==> src/rtl/priority_encoder_scan_display.sv <==
`default_nettype none
// +--------------------------------------------------------------------------+
// | Module : priority_encoder_scan_display                                   |
// | Brief  : Registered MSB priority encoder with peak-hold, shown in        |
// |          decimal on a time-multiplexed common-bus 7-segment display.     |
// | Rev    : 1.0 - parametrised successor of the 8-bit encoder/display block |
// +--------------------------------------------------------------------------+
module priority_encoder_scan_display #(
  parameter int WIDTH    = 16,
  parameter int DIGITS   = 2,
  parameter int SCAN_DIV = 1024
) (
  input  logic                     clk,
  input  logic                     rst_n,
  input  logic [WIDTH-1:0]         data,
  input  logic                     hold_mode,
  input  logic                     clear,
  output logic [$clog2(WIDTH)-1:0] index,
  output logic                     valid,
  output logic [6:0]               segments,
  output logic [DIGITS-1:0]        digit_en,
  output logic                     none
);

  localparam int c_IW = $clog2(WIDTH);
  localparam int c_CW = (SCAN_DIV > 1) ? $clog2(SCAN_DIV) : 1;
  localparam logic [c_CW-1:0] c_LAST = c_CW'(SCAN_DIV - 1);

  logic [WIDTH-1:0] r_data;
  logic [c_IW-1:0]  r_live_idx;
  logic             r_live_valid;
  logic [c_IW-1:0]  r_peak_idx;
  logic             r_peak_valid;
  logic [c_CW-1:0]  r_scan_cnt;

  logic [c_IW-1:0]   w_enc_idx;
  logic              w_enc_valid;
  logic              w_scan_tc;
  logic [DIGITS-1:0] w_digit_rot;
  logic [3:0]        w_bcd [DIGITS];
  logic [DIGITS-1:0] w_blank;
  logic              w_nz_seen;
  logic [3:0]        w_sel_bcd;
  logic              w_sel_blank;

  // Priority encode of the registered request: higher set bits overwrite lower ones.
  always_comb begin
    w_enc_idx = '0;
    for (int i = 0; i < WIDTH; i++) begin
      if (r_data[i]) w_enc_idx = c_IW'(i);
    end
  end
  assign w_enc_valid = |r_data;

  // Input register and live result register.
  always_ff @(posedge clk or negedge rst_n) begin
    if (!rst_n) begin
      r_data       <= '0;
      r_live_idx   <= '0;
      r_live_valid <= 1'b0;
    end else begin
      r_data       <= data;
      r_live_idx   <= w_enc_idx;
      r_live_valid <= w_enc_valid;
    end
  end

  // Peak-hold of the registered live result; clear beats a simultaneous update.
  always_ff @(posedge clk or negedge rst_n) begin
    if (!rst_n) begin
      r_peak_idx   <= '0;
      r_peak_valid <= 1'b0;
    end else if (clear) begin
      r_peak_idx   <= '0;
      r_peak_valid <= 1'b0;
    end else if (r_live_valid && (!r_peak_valid || r_live_idx > r_peak_idx)) begin
      r_peak_idx   <= r_live_idx;
      r_peak_valid <= 1'b1;
    end
  end

  // Output select. The live branch captures the encoder result on the same edge
  // that loads the live register, keeping data-to-index latency at two cycles.
  always_ff @(posedge clk or negedge rst_n) begin
    if (!rst_n) begin
      index <= '0;
      valid <= 1'b0;
      none  <= 1'b1;
    end else if (hold_mode) begin
      index <= r_peak_idx;
      valid <= r_peak_valid;
      none  <= !r_peak_valid;
    end else begin
      index <= w_enc_idx;
      valid <= w_enc_valid;
      none  <= !w_enc_valid;
    end
  end

  generate
    if (DIGITS == 1) begin : g_rot_single
      assign w_digit_rot = digit_en;
    end else begin : g_rot_multi
      assign w_digit_rot = {digit_en[DIGITS-2:0], digit_en[DIGITS-1]};
    end
  endgenerate

  assign w_scan_tc = (r_scan_cnt == c_LAST);

  // Scan timer: dwell SCAN_DIV cycles per digit, then rotate the one-hot select.
  always_ff @(posedge clk or negedge rst_n) begin
    if (!rst_n) begin
      r_scan_cnt <= '0;
      digit_en   <= DIGITS'(1);
    end else if (w_scan_tc) begin
      r_scan_cnt <= '0;
      digit_en   <= w_digit_rot;
    end else begin
      r_scan_cnt <= r_scan_cnt + c_CW'(1);
    end
  end

  // Decimal digits of the displayed index (constant divisors only).
  generate
    for (genvar k = 0; k < DIGITS; k++) begin : g_bcd
      localparam int unsigned c_POW = 10 ** k;
      assign w_bcd[k] = 4'((32'(index) / c_POW) % 32'd10);
    end
  endgenerate

  // Leading-zero blanking from the top digit down; the units digit is never blanked.
  always_comb begin
    w_nz_seen = 1'b0;
    w_blank   = '0;
    for (int k = DIGITS - 1; k >= 1; k--) begin
      w_nz_seen  = w_nz_seen | (w_bcd[k] != 4'd0);
      w_blank[k] = !w_nz_seen;
    end
  end

  // Pick the digit addressed by the one-hot select.
  always_comb begin
    w_sel_bcd   = 4'd0;
    w_sel_blank = 1'b0;
    for (int k = 0; k < DIGITS; k++) begin
      if (digit_en[k]) begin
        w_sel_bcd   = w_bcd[k];
        w_sel_blank = w_blank[k];
      end
    end
  end

  // Seven-segment decode (gfedcba), dark when nothing to show or digit blanked.
  always_comb begin
    segments = 7'b0000000;
    if (!none && !w_sel_blank) begin
      case (w_sel_bcd)
        4'd0:    segments = 7'b0111111;
        4'd1:    segments = 7'b0000110;
        4'd2:    segments = 7'b1011011;
        4'd3:    segments = 7'b1001111;
        4'd4:    segments = 7'b1100110;
        4'd5:    segments = 7'b1101101;
        4'd6:    segments = 7'b1111101;
        4'd7:    segments = 7'b0000111;
        4'd8:    segments = 7'b1111111;
        4'd9:    segments = 7'b1101111;
        default: segments = 7'b0000000;
      endcase
    end
  end

endmodule
`default_nettype wire

==> config.mk <==
export PLATFORM = ihp-sg13g2
export DESIGN_NAME = priority_encoder_scan_display
export DESIGN_NICKNAME = d
export VERILOG_FILES = /design/src/rtl/priority_encoder_scan_display.sv
export SDC_FILE = /design/constraint.sdc
export NUM_CORES = 1
export LEC_CHECK = 0
export ABC_AREA = 0
export BUFFER_PORTS_ARGS = -buffer_cell sg13g2_buf_2
export CORE_MARGIN = 20
export CORE_UTILIZATION = 45
export DETAILED_ROUTE_END_ITERATION = 8
export PLACE_DENSITY = 0.68
export SYNTH_ARGS = -nofsm -noshare
export SYNTH_HDL_FRONTEND = slang
export SYNTH_SLANG_ARGS = --single-unit
==> constraint.sdc <==
create_clock -name clk -period 2.2 [get_ports clk]
set_clock_uncertainty 0.2 [all_clocks]
set_input_delay 0.11 -clock clk [delete_from_list [all_inputs] [get_ports clk]]
set_output_delay 0.11 -clock clk [all_outputs]
set_load 0.05 [all_outputs]
==> results of run 1 <==
layout by cell type, fill, tap and decap left out, types with 4 or more instances in the layout:
master,instances
dfrbpq_1,44
buf_2,34
dlygate4sd3_1,19
inv_1,18
nor2_1,13
o21ai_1,13
a21oi_1,11
nand2_1,10
buf_4,9
nor3_1,7
mux2_1,7
xnor2_1,7
buf_1,7
nand2b_1,5
a21o_1,5
xor2_1,5
or2_1,4
nor2b_1,4
registers in the layout, summed over array words and instances, names as in the netlist:
name	flops
index	4
r_peak_valid	1
r_peak_idx	4
r_data	16
r_live_valid	1
digit_en	2
r_live_idx	4
valid	1
r_scan_cnt	10
none	1
kinds of logic (layout without fill, tap and decap cells):
kind of cell,count (synthesis),after routing,synth area share
AOI/OAI and AO/OA,34,34,0.101
xor gates and xnor gates,12,12,0.0515
buffers and inverters,16,87,0.0268
DFF,44,44,0.637
muxes,7,7,0.0375
and+or+nand+nor,55,55,0.146
cell type report:
type                    count  area share
clock inverters             4     0.00519
repair buffers             60       0.160
inverters                  14      0.0182
clock buffers               9      0.0312
multi-input cells         108       0.271
flip-flops and latches     44       0.514
what timing repair did:
item                      in CTS  in global routing
setup buffers                  0                  0
hold buffers                  19                  0
hold endpoints to repair      29                  0
worst paths after layout:
kind                                from            end  slack, ps  cells after the start
max in group asynchronous          rst_n      r_data[5]       1070                      4
setup reg to reg           r_scan_cnt[0]    digit_en[0]        820                      5
min in group asynchronous          rst_n  r_live_idx[2]        260                      2
hold reg to reg            r_scan_cnt[5]  r_scan_cnt[5]         80                      1
hold / removal             r_scan_cnt[5]  r_scan_cnt[5]         80                      1
setup / recovery                index[3]    segments[5]        700                      6
routing by layer:
metal   vias up  share of wire  wire length [um]
Metal1      745              -                 -
Metal5        -              0                 0
Metal2      581           0.55              2850
Metal3       20           0.44              2260
Metal4        0          0.015                80
report_power, final:
group          switching, uW  internal (uW)
Sequential              17.6           1080
Combinational           91.0           69.3
Clock                    167            156
metrics by stage:
step	hold slack [ps]	std cells	total power [uW]	util	setup WS, ps
final	84.4	239	1580	0.583	702
after global routing	108	239	1630	0.583	605
after CTS	89.4	239	1590	0.583	709
after detailed placement	1.05	207	1250	0.519	837
after global placement	0.659	207	1240	0.519	867
after floorplan	-57.8	168	1190	-	550
worst register-to-register path, delay by kind of cell, from the launching register on:
family / cells / stage delay [ps]
simple gates: 4 / 670
flops: 1 / 240
mux: 1 / 160
==> metrics, run 1 <==
Most used DFF post-synth dfrbpq_1; Max Root-Sink Buffers 2; full die area around 16000 sq um; Pins Over Slew Limit 0; HPWL Detailed around 3900 um; Area contributors post-synth dfrbpq_1 64%, mux2_1 3.8%, o21ai_1 3.5%; Design Area, Final 4190 sq um; Fmax 0.668 GHz; die width around 130 um; largest net degree at the start of global routing 9; Syn. warnings 1; VDD IR max approximately 3.7 mV; DR pass1 iterations 4; n_taps 0; unrepaired setup endpoints after global routing false; cts repair resizes 0; Top Ports 35; CTS Buf Count 9; max-fanout violation count 0; gr usage total 0.0468; Synth cell types 25; post-route ant nets 0; critical path cell sequence nand2b_1 -> nor2_1 -> a21o_1 -> a21o_1 -> a21oi_1 -> buf_2; min Tclk post-route 1500 ps; Layout fillers about 370; CP dominant cell by count a21o_1; Slowest-stage cell, CP dfrbpq_1; synthesized area around 3400 sq um; vias in the first global route 1386; Yosys top cell area share 0.637; Starting Density 0.471; crit end category output pin; Mapped Cells 168; dpl cell area approximately 3700 sq um; Site Rows 22; number of max-cap violations 0; clock root cell buf_4; Worst Path Buf+Inv 1; Metal3 GRT Util 0.0698; status finished, final reports clean; Startpoint Class register; worst hold path type reg -> reg; Avg WL per Cell around 22 um; Fin. Hold Viols 0; antenna violations before repair 0; Pwr Density roughly 380 nW/um^2; Max stage delay on crit path between 200 and 300 ps; Die Y 127 um; CP top delay family compound AO/OA/AOI/OAI gates; worst path arrival time about 1200 ps; CTS tree done; layout cell share with drive strength beyond 1 0.188; H-tree levels 3; Reg area ~2200 sq um; vias around 1300; first-pass GRT wire length about 8300 um; DR vias/cell approximately 5.6; Setup Viol. Count Final 0; Metal2 Use GR 0.124; Net Count, Synth between 150 and 200; Syn Area/Cell 20.1 sq um; CP Max Fanout 8; clock sinks between 40 and 50; measured slew at the worst slew-check pin between 300 and 400 ps; most frequent cell after synthesis dfrbpq_1; gr busiest metal Metal2; Clock transition at path regs about 40 ps; Nets around 260; area used by multi-input combinational logic around 1100 sq um; I/O Buffers 34; area grow syn2layout 23.9%; period utilization 0.681; Metal4 Track Usage GR 0; Yosys reg bits 44; leakage ~0.22 uW; DR iter-0 viols between 50 and 60; # DRC 0; Worst Path Class, Setup reg -> out; clock latency on the worst-skew pair 220 ps; Worst EP required roughly 1900 ps; total gr overflow 0; ANT cells 0; Synth top cells by count 44 x dfrbpq_1, 14 x inv_1, 13 x nor2_1, 13 x o21ai_1, 11 x a21oi_1; Core Footprint about 7200 sq um; Seq/Total Area, Yosys 0.637; routability cong. ~0.55; Total Routed Length just over 5000 um; cell taking the most area after synthesis dfrbpq_1; max_slew headroom 0.875; Fin Setup TNS 0 ps
Note: power is estimated with default switching activity, not from simulation.
==> run 2: changes to the inputs <==
Clock period 2.2 ns to 1.5 ns, I/O delays scaled along.
==> metrics, run 2 (synthesized netlist as in run 1, its figures left out) <==
min Tclk post-route roughly 1400 ps; dpl cells 210 (was 207); critical path cell sequence buf_2 -> nor2_1 -> a21o_1 -> a21o_1 -> a21oi_1 -> buf_2 (was nand2b_1 -> nor2_1 -> a21o_1 -> a21o_1 -> a21oi_1 -> buf_2); max FFs per register 16 (unchanged); VDD IR max 3.66 mV (was 3.67 mV); Starting Density 0.471 (unchanged); clock root cell buf_4 (unchanged); largest net degree at the start of global routing 9 (unchanged); Nets 260 (was 257); Top reg by flops r_data (unchanged); Pwr Density 548 nW/um^2 (was 376 nW/um^2); die width 127 um (unchanged); Setup WS pre-CTS 140 ps (was 837 ps); Post-CTS Setup Repair Bufs 0 (unchanged); Post-Layout Cell Count 242 (was 239); Top Ports 35 (unchanged); DR iter-0 viols 54 (was 58); unrepaired setup endpoints after global routing false (unchanged); worst hold path type reg -> reg (unchanged); worst path arrival time 1120 ps (was 1190 ps); HPWL Detailed 3980 um (was 3930 um); leakage 0.212 uW (was 0.215 uW); Slowest-stage cell, CP dfrbpq_1 (unchanged); Fmax approximately 0.7 GHz; Avg WL per Cell 21.4 um (was 21.7 um); max-fanout violation count 0 (unchanged); Site Rows 22 (unchanged); layout cell share with drive strength beyond 1 0.207 (was 0.188); CTS tree done (unchanged); DR vias/cell 5.72 (was 5.63); Max Root-Sink Buffers 2 (unchanged); CTS Buf Count 9 (unchanged); status finished, final reports clean (unchanged); crit end category output pin (unchanged); most frequent cells in the layout 43 x dfrbpq_1, 36 x buf_2, 19 x dlygate4sd3_1, 18 x inv_1 (was 44 x dfrbpq_1, 34 x buf_2, 19 x dlygate4sd3_1, 18 x inv_1); number of max-cap violations 0 (unchanged); wl on Metal2 2780 um (was 2850 um); total gr overflow 0 (unchanged); max_slew headroom 0.871 (was 0.875); Worst Path Class, Setup reg -> out (unchanged); Clock transition at path regs 40 ps (about the same); area grow syn2layout 25.1% (was 23.9%); H-tree levels 3 (unchanged); Worst EP required 1220 ps (was 1890 ps); vias 1384 (was 1346); Total Routed Length 5170 um (was 5200 um); measured slew at the worst slew-check pin 323 ps (was 314 ps); commonest non-fill, non-tap cell in the layout dfrbpq_1 (unchanged); clock latency on the worst-skew pair 220 ps (about the same); routability cong. 0.541 (was 0.547); worst setup margin 105 ps (was 702 ps); Fin. Hold Viols 0 (unchanged); ANT cells 0 (unchanged); I/O Buffers 34 (unchanged); WL Metal4 145 um (was 80 um); vias in the first global route 1454 (was 1386); biggest regs r_data: 16 flops, r_scan_cnt: 10 flops (unchanged); Hold WS 85.1 ps (was 84.4 ps); clock sinks 44 (unchanged); Die Y 127 um (unchanged); Max stage delay on crit path 230 ps (was 270 ps); full die area 16100 sq um (unchanged); WL Metal3 2250 um (was 2260 um); Fin Setup TNS 0 ps (unchanged); DR pass1 iterations 4 (unchanged); first-pass GRT wire length 8450 um (was 8310 um); CP Max Fanout 6 (was 8); antenna violations before repair 0 (unchanged); Core Footprint 7190 sq um (unchanged); gr usage total 0.0470 (was 0.0468); # DRC 0 (unchanged); Pins Over Slew Limit 0 (unchanged); top sig layer Metal4 (unchanged); period utilization 0.930; n_taps 0 (unchanged); post-route ant nets 0 (unchanged); Startpoint Class register (unchanged); Setup Viol. Count Final 0 (unchanged)
-- run 2: changes by cell type in the layout (fill, tap and decap cells not counted), sizes merged --
cell,previous run,this run
buf,50,53
-- run 2: final timing paths --
path	from	end	slack [ps]	cells past startpoint
max	index[2]	segments[5]	110	6
min	r_scan_cnt[3]	r_scan_cnt[3]	90	1
max in group asynchronous	rst_n	digit_en[1]	420	4
max reg2reg	r_scan_cnt[1]	digit_en[1]	140	5
min in group asynchronous	rst_n	r_live_idx[2]	230	2
min reg2reg	r_scan_cnt[3]	r_scan_cnt[3]	90	1
-- run 2: stage by stage --
stage               utilization  area [sq um]  total power [uW]
floorplan                     -          3390              1750
global placement          0.524          3760              1820
detailed placement        0.524          3760              1830
CTS                       0.588          4230              2340
global route              0.589          4230              2400
finish                    0.589          4230              2320
-- run 2: power breakdown --
part | switching, uW | internal, uW
sequential | 25.7 | 1580
clock | 245 | 228
combinational | 136 | 105
-- run 2: area by class of cell --
type,count,area [sq um]
multi-input cells,108,1150
repair buffers,63,695
fillers,371,2950
clock buffers,9,131
clock inverters,4,21.8
flip-flops and latches,44,2160
inverters,14,76.2
-- run 2: repair_timing --
item,in CTS,in global routing
setup endpoints to repair,0,1
hold buffers,19,0
hold endpoints to repair,30,0
gates resized for setup,0,3
-- run 2: worst max-delay path, delay by kind of cell (launching register included) --
family | cells | cell delay [ps]
and+or+nand+nor | 1 | 50
DFF | 1 | 230
buffers and inverters | 2 | 290
AOI/OAI and AO/OA | 3 | 330
-- run 2: metal layers --
layer	track usage	vias up
Metal1	-	754
Metal5	0	-
Metal4	0	0
Metal3	0.0682	29
Metal2	0.127	601
==> run 3: changes to the inputs <==
--- a/config.mk
+++ b/config.mk
@@ -11,5 +11,7 @@
 export CORE_UTILIZATION = 45
 export DETAILED_ROUTE_END_ITERATION = 8
+export GPL_TIMING_DRIVEN = 0
 export PLACE_DENSITY = 0.68
+export SLEW_MARGIN = 30
 export SYNTH_ARGS = -nofsm -noshare
 export SYNTH_HDL_FRONTEND = slang
==> constraint.sdc (replaced) <==
create_clock -name clk -period 1.5 [get_ports clk]
set_clock_uncertainty 0.2 [all_clocks]
set_input_delay 0.075 -clock clk [delete_from_list [all_inputs] [get_ports clk]]
set_output_delay 0.075 -clock clk [all_outputs]
set_load 0.02 [all_outputs]
==> metrics, run 3 (synthesized netlist as in run 1, its figures left out) <==
status complete, but fails checks (was finished, final reports clean); failing checks hold timing; CTS Buf Count 9 (unchanged); Layout fillers 379 (was 371); max-fanout violation count 0 (unchanged); # DRC 0 (unchanged); clock sinks 44 (unchanged); max_slew headroom 0.873 (was 0.871); clock latency on the worst-skew pair 230 ps (was 220 ps); DR iter-0 viols 87 (was 54); ANT cells 0 (unchanged); vias 1393 (was 1384); n_taps 0 (unchanged); Max Root-Sink Buffers 2 (unchanged); Nets 258 (was 260); Pwr Density 541 nW/um^2 (was 548 nW/um^2); period utilization 0.938 (was 0.930); full die area 16100 sq um (unchanged); worst hold path type in -> async (was reg -> reg); leakage 0.214 uW (was 0.212 uW); Fin. Hold Viols 3 (was 0); antenna violations before repair 0 (unchanged); max FFs per register 16 (unchanged); layout cell share with drive strength beyond 1 0.196 (was 0.207); I/O Buffers 33 (was 34); number of max-cap violations 0 (unchanged); Clock transition at path regs 40 ps (about the same); Avg WL per Cell 22.4 um (was 21.4 um); Site Rows 22 (unchanged); Hold WS -5.95 ps (was 85.1 ps); post-route ant nets 0 (unchanged); CTS tree done (unchanged); worst path arrival time 1130 ps (was 1120 ps); crit end category output pin (unchanged); Post-CTS Setup Repair Bufs 0 (unchanged); vias in the first global route 1421 (was 1454); Setup Viol. Count Final 0 (unchanged); measured slew at the worst slew-check pin 318 ps (was 323 ps); Fmax 0.711 GHz (was 0.717 GHz); Startpoint Class register (unchanged); area grow syn2layout 24.0% (was 25.1%); gr usage total 0.0487 (was 0.0470); Top Ports 35 (unchanged); Core Footprint 7190 sq um (unchanged); Top reg by flops r_data (unchanged); first-pass GRT wire length 8500 um (was 8450 um); DR pass1 iterations 4 (unchanged); die width 127 um (unchanged); Starting Density 0.471 (unchanged); VDD IR max 2.47 mV (was 3.66 mV); routability cong. 0.538 (was 0.541); unrepaired setup endpoints after global routing false (unchanged); Total Routed Length 5370 um (was 5170 um); final core occ 0.584 (was 0.589); Fin Setup TNS 0 ps (unchanged); Pins Over Slew Limit 0 (unchanged); HPWL Detailed 4090 um (was 3980 um); Worst Path Class, Setup reg -> out (unchanged); biggest regs r_data: 16 flops, r_scan_cnt: 10 flops (unchanged); Die Y 127 um (unchanged); total gr overflow 0 (unchanged); Worst EP required 1220 ps (about the same); DR vias/cell 5.80 (was 5.72); H-tree levels 3 (unchanged); most frequent cells in the layout 43 x dfrbpq_1, 34 x buf_2, 18 x inv_1, 18 x dlygate4sd3_1 (was 43 x dfrbpq_1, 36 x buf_2, 19 x dlygate4sd3_1, 18 x inv_1); clock root cell buf_4 (unchanged); CP Max Fanout 8 (was 6); commonest non-fill, non-tap cell in the layout dfrbpq_1 (unchanged); largest net degree at the start of global routing 9 (unchanged); min Tclk post-route 1410 ps (was 1390 ps)
[run 3: cell types whose count changed in the layout (fill, tap and decap cells not counted)]
cell           before  now
buf_2              36   34
nor4_1              1    2
nor4_2              1    0
buf_1               8    9
dlygate4sd3_1      19   18
[run 3: critical path, stage by stage, from the launching register on]
cell,delay [ps]
dfrbpq_1,190
buf_1,80
buf_2,130
nor2_1,60
a21o_1,130
a21o_1,120
a21oi_1,90
buf_2,130
[run 3: through the flow]
step	cell area, sq um	std cells	setup slack, ps	total power [uW]	hold slack, ps
2_1_floorplan	3380	168	187	1710	-92.8
6_report	4200	240	93.3	2270	-5.95
3_3_place_gp	3680	201	142	1780	-34.4
4_1_cts	4190	240	48.0	2290	4.23
5_1_grt	4200	240	11.5	2350	0.737
3_5_place_dp	3740	209	118	1790	-33.7
[run 3: power by group]
| group | switching, uW | internal [uW] | total [uW] |
|---|---|---|---|
| clock network | 240 | 228 | 468 |
| logic | 98.0 | 101 | 199 |
| registers | 25.6 | 1580 | 1610 |
[run 3: cell type report]
type	count	area [sq um]	share of cell area
buffer	2	14.5	0.00346
timing repair buffer	59	653	0.156
inverter	14	76.2	0.0182
sequential	44	2160	0.514
clock inverter	4	21.8	0.00519
multi-input combinational	108	1140	0.272
clock buffer	9	131	0.0311
[run 3: final timing paths]
kind	from	to	slack [ps]	cells past startpoint
setup / recovery	index[2]	segments[5]	90	7
hold / removal	rst_n	r_scan_cnt[8]	-6	2
setup reg to reg	r_scan_cnt[0]	digit_en[0]	110	5
hold reg to reg	r_scan_cnt[9]	r_scan_cnt[9]	80	1
max in group asynchronous	rst_n	index[2]	770	3
min in group clk	r_scan_cnt[9]	r_scan_cnt[9]	80	1
[run 3: metal layers]
| layer | track usage | wire [um] | part of all wire | vias to the layer above |
|---|---|---|---|---|
| Metal5 | 0 | 0 | 0 | - |
| Metal4 | 0.000596 | 112 | 0.021 | 0 |
| Metal3 | 0.0707 | 2430 | 0.45 | 25 |
| Metal2 | 0.132 | 2820 | 0.53 | 620 |
| Metal1 | - | - | - | 748 |
[run 3: timing repair]
action | CTS | global route
endpoints found under the hold margin | 27 | 0
setup endpoints to repair | 0 | 1
resized for setup | 0 | 3
hold buffers | 18 | 0
